`src/rtl/fetch_seq_ctrl_pkg.sv`:
```
// Shared configuration for the IF->ID sequencing controller: state encodings,
// parameter defaults and the state-transition rule.
package fetch_seq_ctrl_pkg;

    localparam int NSTAGE_DEF = 3;
    localparam int CNT_W_DEF  = 16;

    typedef enum logic [1:0] {
        ST_RUN   = 2'd0,
        ST_HOLD  = 2'd1,
        ST_FLUSH = 2'd2
    } fsm_state_e;

    // A redirect beats everything; FLUSH always falls back to RUN after one cycle.
    function automatic fsm_state_e fsm_next(input fsm_state_e cur,
                                            input logic       redirect,
                                            input logic       stall_req);
        fsm_state_e nxt;
        nxt = ST_RUN;
        if (redirect) begin
            nxt = ST_FLUSH;
        end else begin
            case (cur)
                ST_RUN, ST_HOLD: nxt = stall_req ? ST_HOLD : ST_RUN;
                ST_FLUSH:        nxt = ST_RUN;
                default:         nxt = ST_RUN;
            endcase
        end
        return nxt;
    endfunction

endpackage

```
`src/rtl/fetch_seq_ctrl_sat_counter.sv`:
```
// Saturating event counter used for the stall and flush statistics.
module sat_counter
    import fetch_seq_ctrl_pkg::*;
#(
    parameter int W = CNT_W_DEF
) (
    input  logic         CLK,
    input  logic         RESET,
    input  logic         INC,
    output logic [W-1:0] CNT
);

    logic [W-1:0] cnt_q;
    logic [W-1:0] cnt_d;

    // Next count: sticks at all ones instead of wrapping.
    always_comb begin
        cnt_d = cnt_q;
        if (INC && (cnt_q != {W{1'b1}})) begin
            cnt_d = cnt_q + W'(1);
        end else begin
            cnt_d = cnt_q;
        end
    end

    // Counter register.
    always_ff @(posedge CLK) begin
        if (!RESET) begin
            cnt_q <= '0;
        end else begin
            cnt_q <= cnt_d;
        end
    end

    assign CNT = cnt_q;

endmodule

```
`src/rtl/fetch_seq_ctrl.sv`:
```
// Stall/flush sequencer for the pipeline registers between fetch and decode,
// with a valid-tracking shadow of the stages and saturating event counters.
module fetch_seq_ctrl
    import fetch_seq_ctrl_pkg::*;
#(
    parameter int NSTAGE = NSTAGE_DEF,
    parameter int CNT_W  = CNT_W_DEF
) (
    input  logic              CLK,
    input  logic              RESET,
    input  logic              ID_STALL_REQ,
    input  logic              ICACHE_MISS,
    input  logic              MISPREDICT,
    input  logic [31:0]       MISPREDICT_PC,
    output logic [NSTAGE-1:0] STAGE_STALL,
    output logic [NSTAGE-1:0] STAGE_BUBBLE,
    output logic              IF_STALL,
    output logic              IF_REDIRECT,
    output logic [31:0]       IF_REDIRECT_PC,
    output logic              ID_VALID,
    output logic [1:0]        STATE,
    output logic [CNT_W-1:0]  STALL_CNT,
    output logic [CNT_W-1:0]  FLUSH_CNT
);

    fsm_state_e        state_q;
    fsm_state_e        state_d;
    logic [NSTAGE-1:0] vld_q;
    logic [NSTAGE-1:0] vld_d;
    logic [31:0]       rpc_q;
    logic [31:0]       rpc_d;

    // Per-stage controls; stalls act in the same cycle the request arrives.
    always_comb begin
        STAGE_STALL  = '0;
        STAGE_BUBBLE = '0;
        IF_STALL     = 1'b0;
        IF_REDIRECT  = 1'b0;
        if (!RESET) begin
            STAGE_BUBBLE = '1;
            IF_STALL     = 1'b1;
        end else if (state_q == ST_FLUSH) begin
            STAGE_BUBBLE = '1;
            IF_REDIRECT  = 1'b1;
        end else if (ID_STALL_REQ) begin
            STAGE_STALL  = '1;
            IF_STALL     = 1'b1;
        end else begin
            STAGE_BUBBLE[0] = ICACHE_MISS;
        end
    end

    // Next state, redirect target and stage-valid shadow.
    // Everything younger than a mispredicting branch is wrong-path, so the
    // valid shadow is dropped on the mispredict edge as well as in FLUSH.
    always_comb begin
        state_d = fsm_next(state_q, MISPREDICT, ID_STALL_REQ);
        rpc_d   = MISPREDICT ? MISPREDICT_PC : rpc_q;
        vld_d   = vld_q;
        if ((state_q == ST_FLUSH) || MISPREDICT) begin
            vld_d = '0;
        end else if (ID_STALL_REQ) begin
            vld_d = vld_q;
        end else begin
            for (int i = NSTAGE - 1; i > 0; i--) begin
                vld_d[i] = vld_q[i-1];
            end
            vld_d[0] = ~ICACHE_MISS;
        end
    end

    // Sequencer state registers.
    always_ff @(posedge CLK) begin
        if (!RESET) begin
            state_q <= ST_RUN;
            vld_q   <= '0;
            rpc_q   <= 32'h0000_0000;
        end else begin
            state_q <= state_d;
            vld_q   <= vld_d;
            rpc_q   <= rpc_d;
        end
    end

    assign STATE          = state_q;
    assign IF_REDIRECT_PC = rpc_q;
    assign ID_VALID       = RESET & vld_q[NSTAGE-1];

    sat_counter #(.W(CNT_W)) u_stall_cnt (
        .CLK   (CLK),
        .RESET (RESET),
        .INC   (|STAGE_STALL),
        .CNT   (STALL_CNT)
    );

    sat_counter #(.W(CNT_W)) u_flush_cnt (
        .CLK   (CLK),
        .RESET (RESET),
        .INC   (RESET & MISPREDICT),
        .CNT   (FLUSH_CNT)
    );

endmodule

```
`config.mk`:
```
export PLATFORM = asap7
export DESIGN_NAME = fetch_seq_ctrl
export DESIGN_NICKNAME = d
export VERILOG_FILES = /design/src/rtl/fetch_seq_ctrl_pkg.sv /design/src/rtl/fetch_seq_ctrl_sat_counter.sv /design/src/rtl/fetch_seq_ctrl.sv
export SDC_FILE = /design/constraint.sdc
export NUM_CORES = 1
export LEC_CHECK = 0
export BUFFER_PORTS_ARGS = -buffer_cell BUFx4_ASAP7_75t_R
export CAP_MARGIN = 5
export CORE_ASPECT_RATIO = 0.8
export CORE_MARGIN = 0.5
export CORE_UTILIZATION = 45
export CORNER = TC
export DETAILED_ROUTE_END_ITERATION = 16
export MAX_ROUTING_LAYER = M5
export PLACE_DENSITY = 0.72
export SYNTH_ARGS = -nofsm -noshare
export SYNTH_HDL_FRONTEND = slang
export SYNTH_SLANG_ARGS = --single-unit
```
`constraint.sdc`:
```
# times in ps, capacitances in fF
create_clock -name CLK -period 290 [get_ports CLK]
set_input_delay 58 -clock CLK [delete_from_list [all_inputs] [get_ports CLK]]
set_output_delay 58 -clock CLK [all_outputs]
set_load 1 [all_outputs]
```
; Word-level counts from Yosys, hierarchy flattened
; Cells that the tools add are included.
[classes]
addsub = 2
eq_ne = 4
n_mux = 15
bitwise = 5
reduce_logical = 8
[op_table]
columns = operator, n
row1 = adder 16 x 1 -> 16 bit (second input constant), 2
row2 = != test 16 bit (second input constant), 2
row3 = two-way mux 3 bit, 4
row4 = two-way mux 1 bit, 9
row5 = OR reduction 3 bit, 2
row6 = two-way mux 2 bit, 2
row7 = OR reduction 2 bit, 2
row8 = inverter 1 bit, 3
row9 = AND 1 bit, 2
row10 = equality test 2 x 1 -> 1 bit (second input constant), 1
row11 = equality test 2 bit (second input constant), 1
row12 = logical AND 1 bit, 2
row13 = logical NOT 2 bit, 1
row14 = logical OR 1 bit, 1
[word_totals]
reg_bits = 69
in_bits = 37
out_inout_bits = 75
word_cells = 40

; Logic depth before layout (Yosys ltp)
; Gate-level depths: netlist of the first run.
[depth]
ltp_word = 5
ltp_mapped = 6
depth_no_buf = 5

; By module
; A second synthesis of the first run with hierarchy kept.
[hier_totals]
cells_unflattened = 360
area_unflattened_um2 = 46.029
[by_module_without_submodules]
columns = module, instances, cells_each, area_each_um2, seq_area_each_um2
row1 = sat_counter, 2, 94, 12.058, 4.666
row2 = fetch_seq_ctrl, 1, 172, 21.914, 10.789

; Worst setup path after synthesis of the first run
; Ideal clock, no wire load.
[synth_path]
path_kind = flip-flop to flip-flop
start = register u_stall_cnt.cnt_q[1], in the netlist u_stall_cnt.CNT[1]
end = register u_stall_cnt.cnt_q[10], in the netlist u_stall_cnt.CNT[10]
setup_time_ps = 20.1
arrival_ps = 254.3
t_required_ps = 269.9
slack_ps = 15.5
stages_incl_launch_ff = 6
n_path_buf = 0
period_less_slack_ps = 274.5
path_cell_list = DFFHQNx1 -> OR3x1 -> AOI211x1 -> AND4x2 -> AO21x1 -> AND3x2
[synth_via]
elab_chain_cells = 2
word_cells_on_any_way = 3
classes_between = 1 x add/sub / 1 x eq/ne / 1 x reduce/logical
[synth_lines]
columns = item, line
row1 = start: declaration, fetch_seq_ctrl_sat_counter.sv:13  ; logic [W-1:0] cnt_q;
row2 = start signal: assignment, fetch_seq_ctrl_sat_counter.sv:31  ; cnt_q <= cnt_d;
row3 = "parallel branches: the longest is 2 deep, another holds adder 16 x 1 -> 16 bit", n/a
; Several ways; the timed one is not identified.
; A chain may end at the register's enable or synchronous reset.

; Worst setup path after layout of the first run
[layout_path]
start = register state_q[1], in the netlist STATE[1]
end = output port STAGE_BUBBLE[0]
[layout_via]
elab_chain_cells = 3
[layout_lines]
columns = item, line
row1 = start: declaration, fetch_seq_ctrl.sv:26  ; fsm_state_e state_q;
row2 = start signal: assignment, fetch_seq_ctrl.sv:79  ; state_q <= state_d;
row3 = equality test 2 bit, fetch_seq_ctrl.sv:42  ; end else if (state_q == ST_FLUSH) begin
row4 = two-way mux 1 bit, fetch_seq_ctrl.sv:42
row5 = two-way mux 3 bit, fetch_seq_ctrl.sv:39  ; if (!RESET) begin
row6 = end: declaration, fetch_seq_ctrl.sv:16  ; output logic [NSTAGE-1:0] STAGE_BUBBLE,
; Every way passes these cells.

==> results of run 1 <==
## routing by layer
metal	part of all wire, %	vias to the layer above	global-route usage (%)
M1	-	1396	-
M2	42	1713	20.78
M3	42	196	14.55
M4	9.3	77	4.190
M5	6.7	0	4.405
M6	0	0	-
M7	0	-	-
## cells in the final DEF, fill, tap and decap left out, drive strengths merged
| cell type | synthesis | routed |
|---|---|---|
| BUF | 21 | 145 |
| INV | 75 | 76 |
| DFFHQN | 69 | 69 |
| NAND2 | 46 | 46 |
| OA211 | 43 | 43 |
| AND3 | 20 | 20 |
| AND2 | 12 | 12 |
| AO21 | 12 | 12 |
| OR3 | 11 | 11 |
| OR4 | 10 | 10 |
| XNOR2 | 9 | 9 |
| NOR2 | 6 | 6 |
| AND5 | 4 | 4 |
| OAI21 | 4 | 4 |
| NAND3 | 3 | 3 |
| NOR3 | 3 | 3 |
| AOI21 | 2 | 2 |
| AND4 | 2 | 2 |
| OA21 | 1 | 1 |
| OR2 | 1 | 1 |
| AOI211 | 1 | 1 |
| OR5 | 1 | 1 |
## registers in the layout (all words and copies together), names as in the netlist
signal / count
IF_REDIRECT_PC: 32
STATE: 2
u_flush_cnt.CNT: 16
u_stall_cnt.CNT: 16
vld_q: 3
## repair_timing
item	4_1_cts	5_1_grt
gates resized for setup	0	1
hold endpoints to repair	0	0
setup endpoints to repair	1	2
setup buffers	1	2
## logic make-up after synthesis
logic type,Yosys count
AO/OA/AOI/OAI,63
XOR/XNOR,9
buffers and inverters,96
flip-flops,69
AND/OR/NAND/NOR,119
## final timing paths
| path | from | end | cells after the start | slack [ps] |
|---|---|---|---|---|
| min reg2reg | u_flush_cnt.CNT[15] | u_flush_cnt.CNT[15] | 1 | 57 |
| max reg2reg | u_stall_cnt.CNT[2] | u_stall_cnt.CNT[10] | 5 | 19 |
| min | RESET | u_flush_cnt.CNT[3] | 2 | 32 |
| max | STATE[1] | STAGE_BUBBLE[0] | 4 | 7 |
## worst register-to-register path: cells and delay by family, from the launching register on
kind / cells / stage delay, ps
compound gates: 2 / 66
flops: 1 / 63
simple gates: 3 / 129
## metrics by stage
step                cells  hold slack (ps)
finish                545            32.10
global route          545            29.21
CTS                   543            30.37
floorplan             356            54.62
global placement      527            56.42
detailed placement    527            57.06
## layout make-up
cell class	instances	area [um^2]
Clock buffer	14	1.997
Inverter	75	3.324
Tap cell	64	1.866
Clock inverter	1	0.07290
Multi-Input combinational cell	191	19.79
Timing Repair Buffer	131	13.19
Sequential cell	69	20.12
Fill cell	516	35.28
## where the power goes
| part | switching (mW) | internal [mW] | total (mW) |
|---|---|---|---|
| Clock | 0.0967 | 0.133 | 0.229 |
| Combinational | 0.0293 | 0.0485 | 0.0778 |
| Sequential | 0.00770 | 0.291 | 0.299 |
==> impl_metrics.yaml, run 1 <==
run_status:
  status: "finished, final reports clean"
sta:
  setup_ws_ps: 6.689
  worst_slew_pin_slew_ps: 81.90
  skew_ps: 3.895
  final.setup.tns_ps: 0
  drv_slew: 0
  relSlewSlack_pct: 74.41
  final-hold-violation-count: 0
  fin_crit_ps: 283.3
  rsz0062_at_grt: "yes"
  fmax_mhz: 3530
  period_share_pct: 97.69
  setup_viol: 0
clock_tree:
  clock-sinks: 69
  clockBufferDepth: 2
  numCtsBuffers: 9
  insertion_delay_ps: 62
  h-tree-depth: 3
  cts_tree: "done"
  clkTransAtPathRegs_ps: 22
  ctsHoldBuffers: 0
  cts-root-buf: "BUFx4"
power:
  p_total_mw: 0.6059
  ir_worst_vdd_v: 0.005481
  leakagePower_nw: 60.96
  power_density_mw_per_mm2: 10040
logic_synthesis:
  avgSynthCellArea_um2: 0.1257
  yosys.area.top_type: "DFFHQNx1"
  syn_inst: 356
  ys_types: 28
  synthTopCellsByCount: "INVx1, DFFHQNx1, NAND2x1"
  synthAdderAreaFrac_pct: 0
  synth_comb_area_leader: "simple AND/OR/NAND/NOR gates"
  synthArstFlopShare_pct: 0
  ys_seq_area_share_pct: 44.97
  yosysMostFrequentCell: "INVx1"
  synth-simple-area-share_pct: 25.15
  synth-xor-area-share_pct: 3.291
  ys_seq_elements: 69
  syn-num-nets: 393
  netlist.area_leader.share_pct: 44.97
  yosys-top-cells-area: "DFFHQNx1, OA211x2, NAND2x1"
  synth_compound_area_share_pct: 15.74
  synth_area_um2: 44.75
  yosysWarnings: 1
  synth_ff_type: "DFFHQNx1"
drt:
  vias_per_cell: 6.206
  routedLengthm2_um: 350
  route.vias.total: 3382
  wl_um: 841
  drt-wirelength-per-cell_um: 1.543
  dr.first_iter.drc_count: 96
  dr_wl_m3_um: 356
  drt_first_pass_iters: 2
  wl_m4_um: 78
  drc: 0
  ant_nets: 0
setup_path:
  path_cells: "INVx3, AO21x2, AO21x1, BUFx4"
  path_buf_inv: 2
  path_class: "flop to output pin"
  crit_arrival_ps: 225
  startpoint_type: "flop"
  cp_max_fo: 4
  slowest_stage: "DFFHQNx1"
  crit_path_end_kind: "output pin"
  required_ps: 232
  cp_top_family: "flip-flops"
  critPathMaxStageDelay_ps: 65
final_layout:
  area_delta_synth_final_pct: 34.90
  layout.nets: 514
  design_area_um2: 60.36
  final_core_util_pct: 63.11
  diodes: 0
  layout-drive-gt1-share_pct: 45.53
floorplanning:
  dieArea_um2: 120.5
  initial_core_util_pct: 46.78
  placementRows: 32
  io_pins: 112
  die_h_um: 9.918
  core_area_um2: 95.64
  die_width_um: 12.15
global_routing:
  gr-total-overflow: 0
  grt_max_degree: 33
  grt_first_pass_wirelength_um: 1401
  grt_use_total_pct: 11.46
  grt_pass1_vias: 3306
placement:
  portBuffers: 111
  hpwl_um: 662.4
  gp_congestion: 0.5636
  dpl-instance-area_um2: 58.01
  dp_slack_ps: 12.19
min_path:
  min_path_type: "primary input to flop"
job:
  drv_cap: 0
No activity file was read; power rests on OpenSTA's default activity.
==> inputs of run 2 (changes only) <==
--- a/config.mk
+++ b/config.mk
@@ -12,8 +12,10 @@
 export CORE_UTILIZATION = 45
 export CORNER = TC
 export DETAILED_ROUTE_END_ITERATION = 16
+export GPL_TIMING_DRIVEN = 0
 export MAX_ROUTING_LAYER = M5
 export PLACE_DENSITY = 0.72
+export SKIP_LAST_GASP = 1
 export SYNTH_ARGS = -nofsm -noshare
 export SYNTH_HDL_FRONTEND = slang
 export SYNTH_SLANG_ARGS = --single-unit
==> constraint.sdc (replaced) <==
# times in ps, capacitances in fF
create_clock -name CLK -period 290 [get_ports CLK]
set_input_delay 29 -clock CLK [delete_from_list [all_inputs] [get_ports CLK]]
set_output_delay 29 -clock CLK [all_outputs]
set_load 1 [all_outputs]
==> run 2 against run 1 <==
Sequential power hardly changed. Final cell count is 0.73% higher. Sequential cell count stayed put. Maximum frequency is 0.19% higher. Die area stayed put. Design area is 0.82% lower. Count of clock-buffer cells in the layout is 1 higher. First-iteration DRC count is 44% lower. Clock power is 15% lower. Clock skew hardly changed. Routed wire length is 5.7% higher. Total power is 5.5% lower.
==> impl_metrics.yaml, run 2 (same netlist as run 1, synthesis figures left out) <==
run_status:
  status: "finished, final reports clean"
drt:
  drt-wirelength-per-cell_um: 1.619
  ant_nets: 0
  vias_per_cell: 6.233
  wl_um: 889
  route.vias.total: 3422
  drc: 0
  dr.first_iter.drc_count: 54
  drt_first_pass_iters: 3
power:
  ir_worst_vdd_v: 0.004440
  leakagePower_nw: 58.91
  power_density_mw_per_mm2: 9564
sta:
  relSlewSlack_pct: 82.15
  setup_ws_ps: 7.234
  fmax_mhz: 3536
  worst_slew_pin_slew_ps: 57.12
  drv_slew: 0
  fin_crit_ps: 282.8
  rsz0062_at_grt: "no"
  final-hold-violation-count: 0
  period_share_pct: 97.51
  setup_viol: 0
  skew_ps: 3.940
setup_path:
  path_class: "flop to flop"
  startpoint_type: "flop"
  worstSetupPathDepth: 5
  cp_top_family: "simple AND/OR/NAND/NOR gates"
  crit_path_end_kind: "flop"
  path_buf_inv: 0
  path_cells: "OR4x2, OR3x1, OR3x1, OR4x1, AOI21x1"
  crit_arrival_ps: 331
  reg2reg_slack_ps: 7
  crit_top_cell: "OR3x1"
  cp_max_fo: 5
  ff2ff_path_depth: 5
  critPathMaxStageDelay_ps: 70
  slowest_stage: "DFFHQNx1"
  required_ps: 338
floorplanning:
  initial_core_util_pct: 46.78
  die_width_um: 12.15
  core_area_um2: 95.64
  io_pins: 112
  placementRows: 32
  die_h_um: 9.918
  dieArea_um2: 120.5
placement:
  dp.cells: 531
  hpwl_um: 688
  gp_congestion: 0.5791
  dp_slack_ps: -4.826
  portBuffers: 111
clock_tree:
  numCtsBuffers: 9
  ctsHoldBuffers: 0
  cts_tree: "done"
  clock-sinks: 69
  clockBufferDepth: 2
  insertion_delay_ps: 62
  clkTransAtPathRegs_ps: 21
  h-tree-depth: 3
  cts-root-buf: "BUFx4"
final_layout:
  multi_input_area_um2: 19.77
  layout.area.seq_um2: 20.12
  layout.nets: 518
  fill_cells: 526
  layout_common_cells: "BUFx4, INVx1, DFFHQNx1, NAND2x1, OA211x2"
  fin_cells: 549
  largest_reg_flops: 32
  layout-drive-gt1-share_pct: 45.57
  final_common_cell: "BUFx4"
  diodes: 0
  area_delta_synth_final_pct: 33.79
min_path:
  min_path_type: "primary input to flop"
  hold_path_depth: 2
global_routing:
  grt_first_pass_wirelength_um: 1427
  grt_use_total_pct: 11.93
  gr-total-overflow: 0
  grt_max_degree: 11
  grt_pass1_vias: 3269
job:
  drv_cap: 0
-- run 2: repair_timing --
item                                    CTS  global route
gates resized for setup                   0             0
setup buffers                             3             0
endpoints found under the setup margin    3             0
-- run 2: final timing paths --
check,start,end
worst max-delay path,u_flush_cnt.CNT[2],u_flush_cnt.CNT[15]
worst min-delay path,MISPREDICT_PC[2],IF_REDIRECT_PC[2]
worst max register to register,u_flush_cnt.CNT[2],u_flush_cnt.CNT[15]
worst min register to register,u_flush_cnt.CNT[15],u_flush_cnt.CNT[15]
-- run 2: cell type report --
cell class | instances | share of cell area [%]
tap | 64 | 3.117
buffer | 21 | 2.582
sequential | 69 | 33.61
clock buffer | 15 | 2.776
inverter | 75 | 5.528
timing repair buffer | 114 | 19.36
multi-input combinational | 191 | 33.02
-- run 2: through the flow --
stage / utilization, % / hold WS, ps / cell area, um^2 / TNS (ps) / total power, mW
after CTS: 62.59 / 2.768 / 59.87 / 0 / 0.5752
after global placement: 60.58 / 57.58 / 57.94 / -10.27 / 0.3893
after global routing: 62.59 / 0.01468 / 59.87 / 0 / 0.5870
final: 62.59 / 4.198 / 59.87 / 0 / 0.5726
after detailed placement: 60.58 / 57.63 / 57.94 / -13.50 / 0.3896
after floorplan: - / 41.12 / 44.75 / 0 / 0.3492
-- run 2: report_power, final --
group	leakage, nW	internal, mW	switching (mW)
Clock	2.03	0.101	0.0937
Combinational	41.5	0.0490	0.0299
Sequential	15.4	0.291	0.00786
-- run 2: routing by layer --
layer | vias up | routed length, um | track usage, %
M6 | 0 | 0 | -
M5 | 0 | 56 | 4.683
M4 | 84 | 72 | 4.190
M1 | 1405 | - | -
M3 | 182 | 389 | 16.01
M7 | - | 0 | -
M2 | 1751 | 370 | 20.70
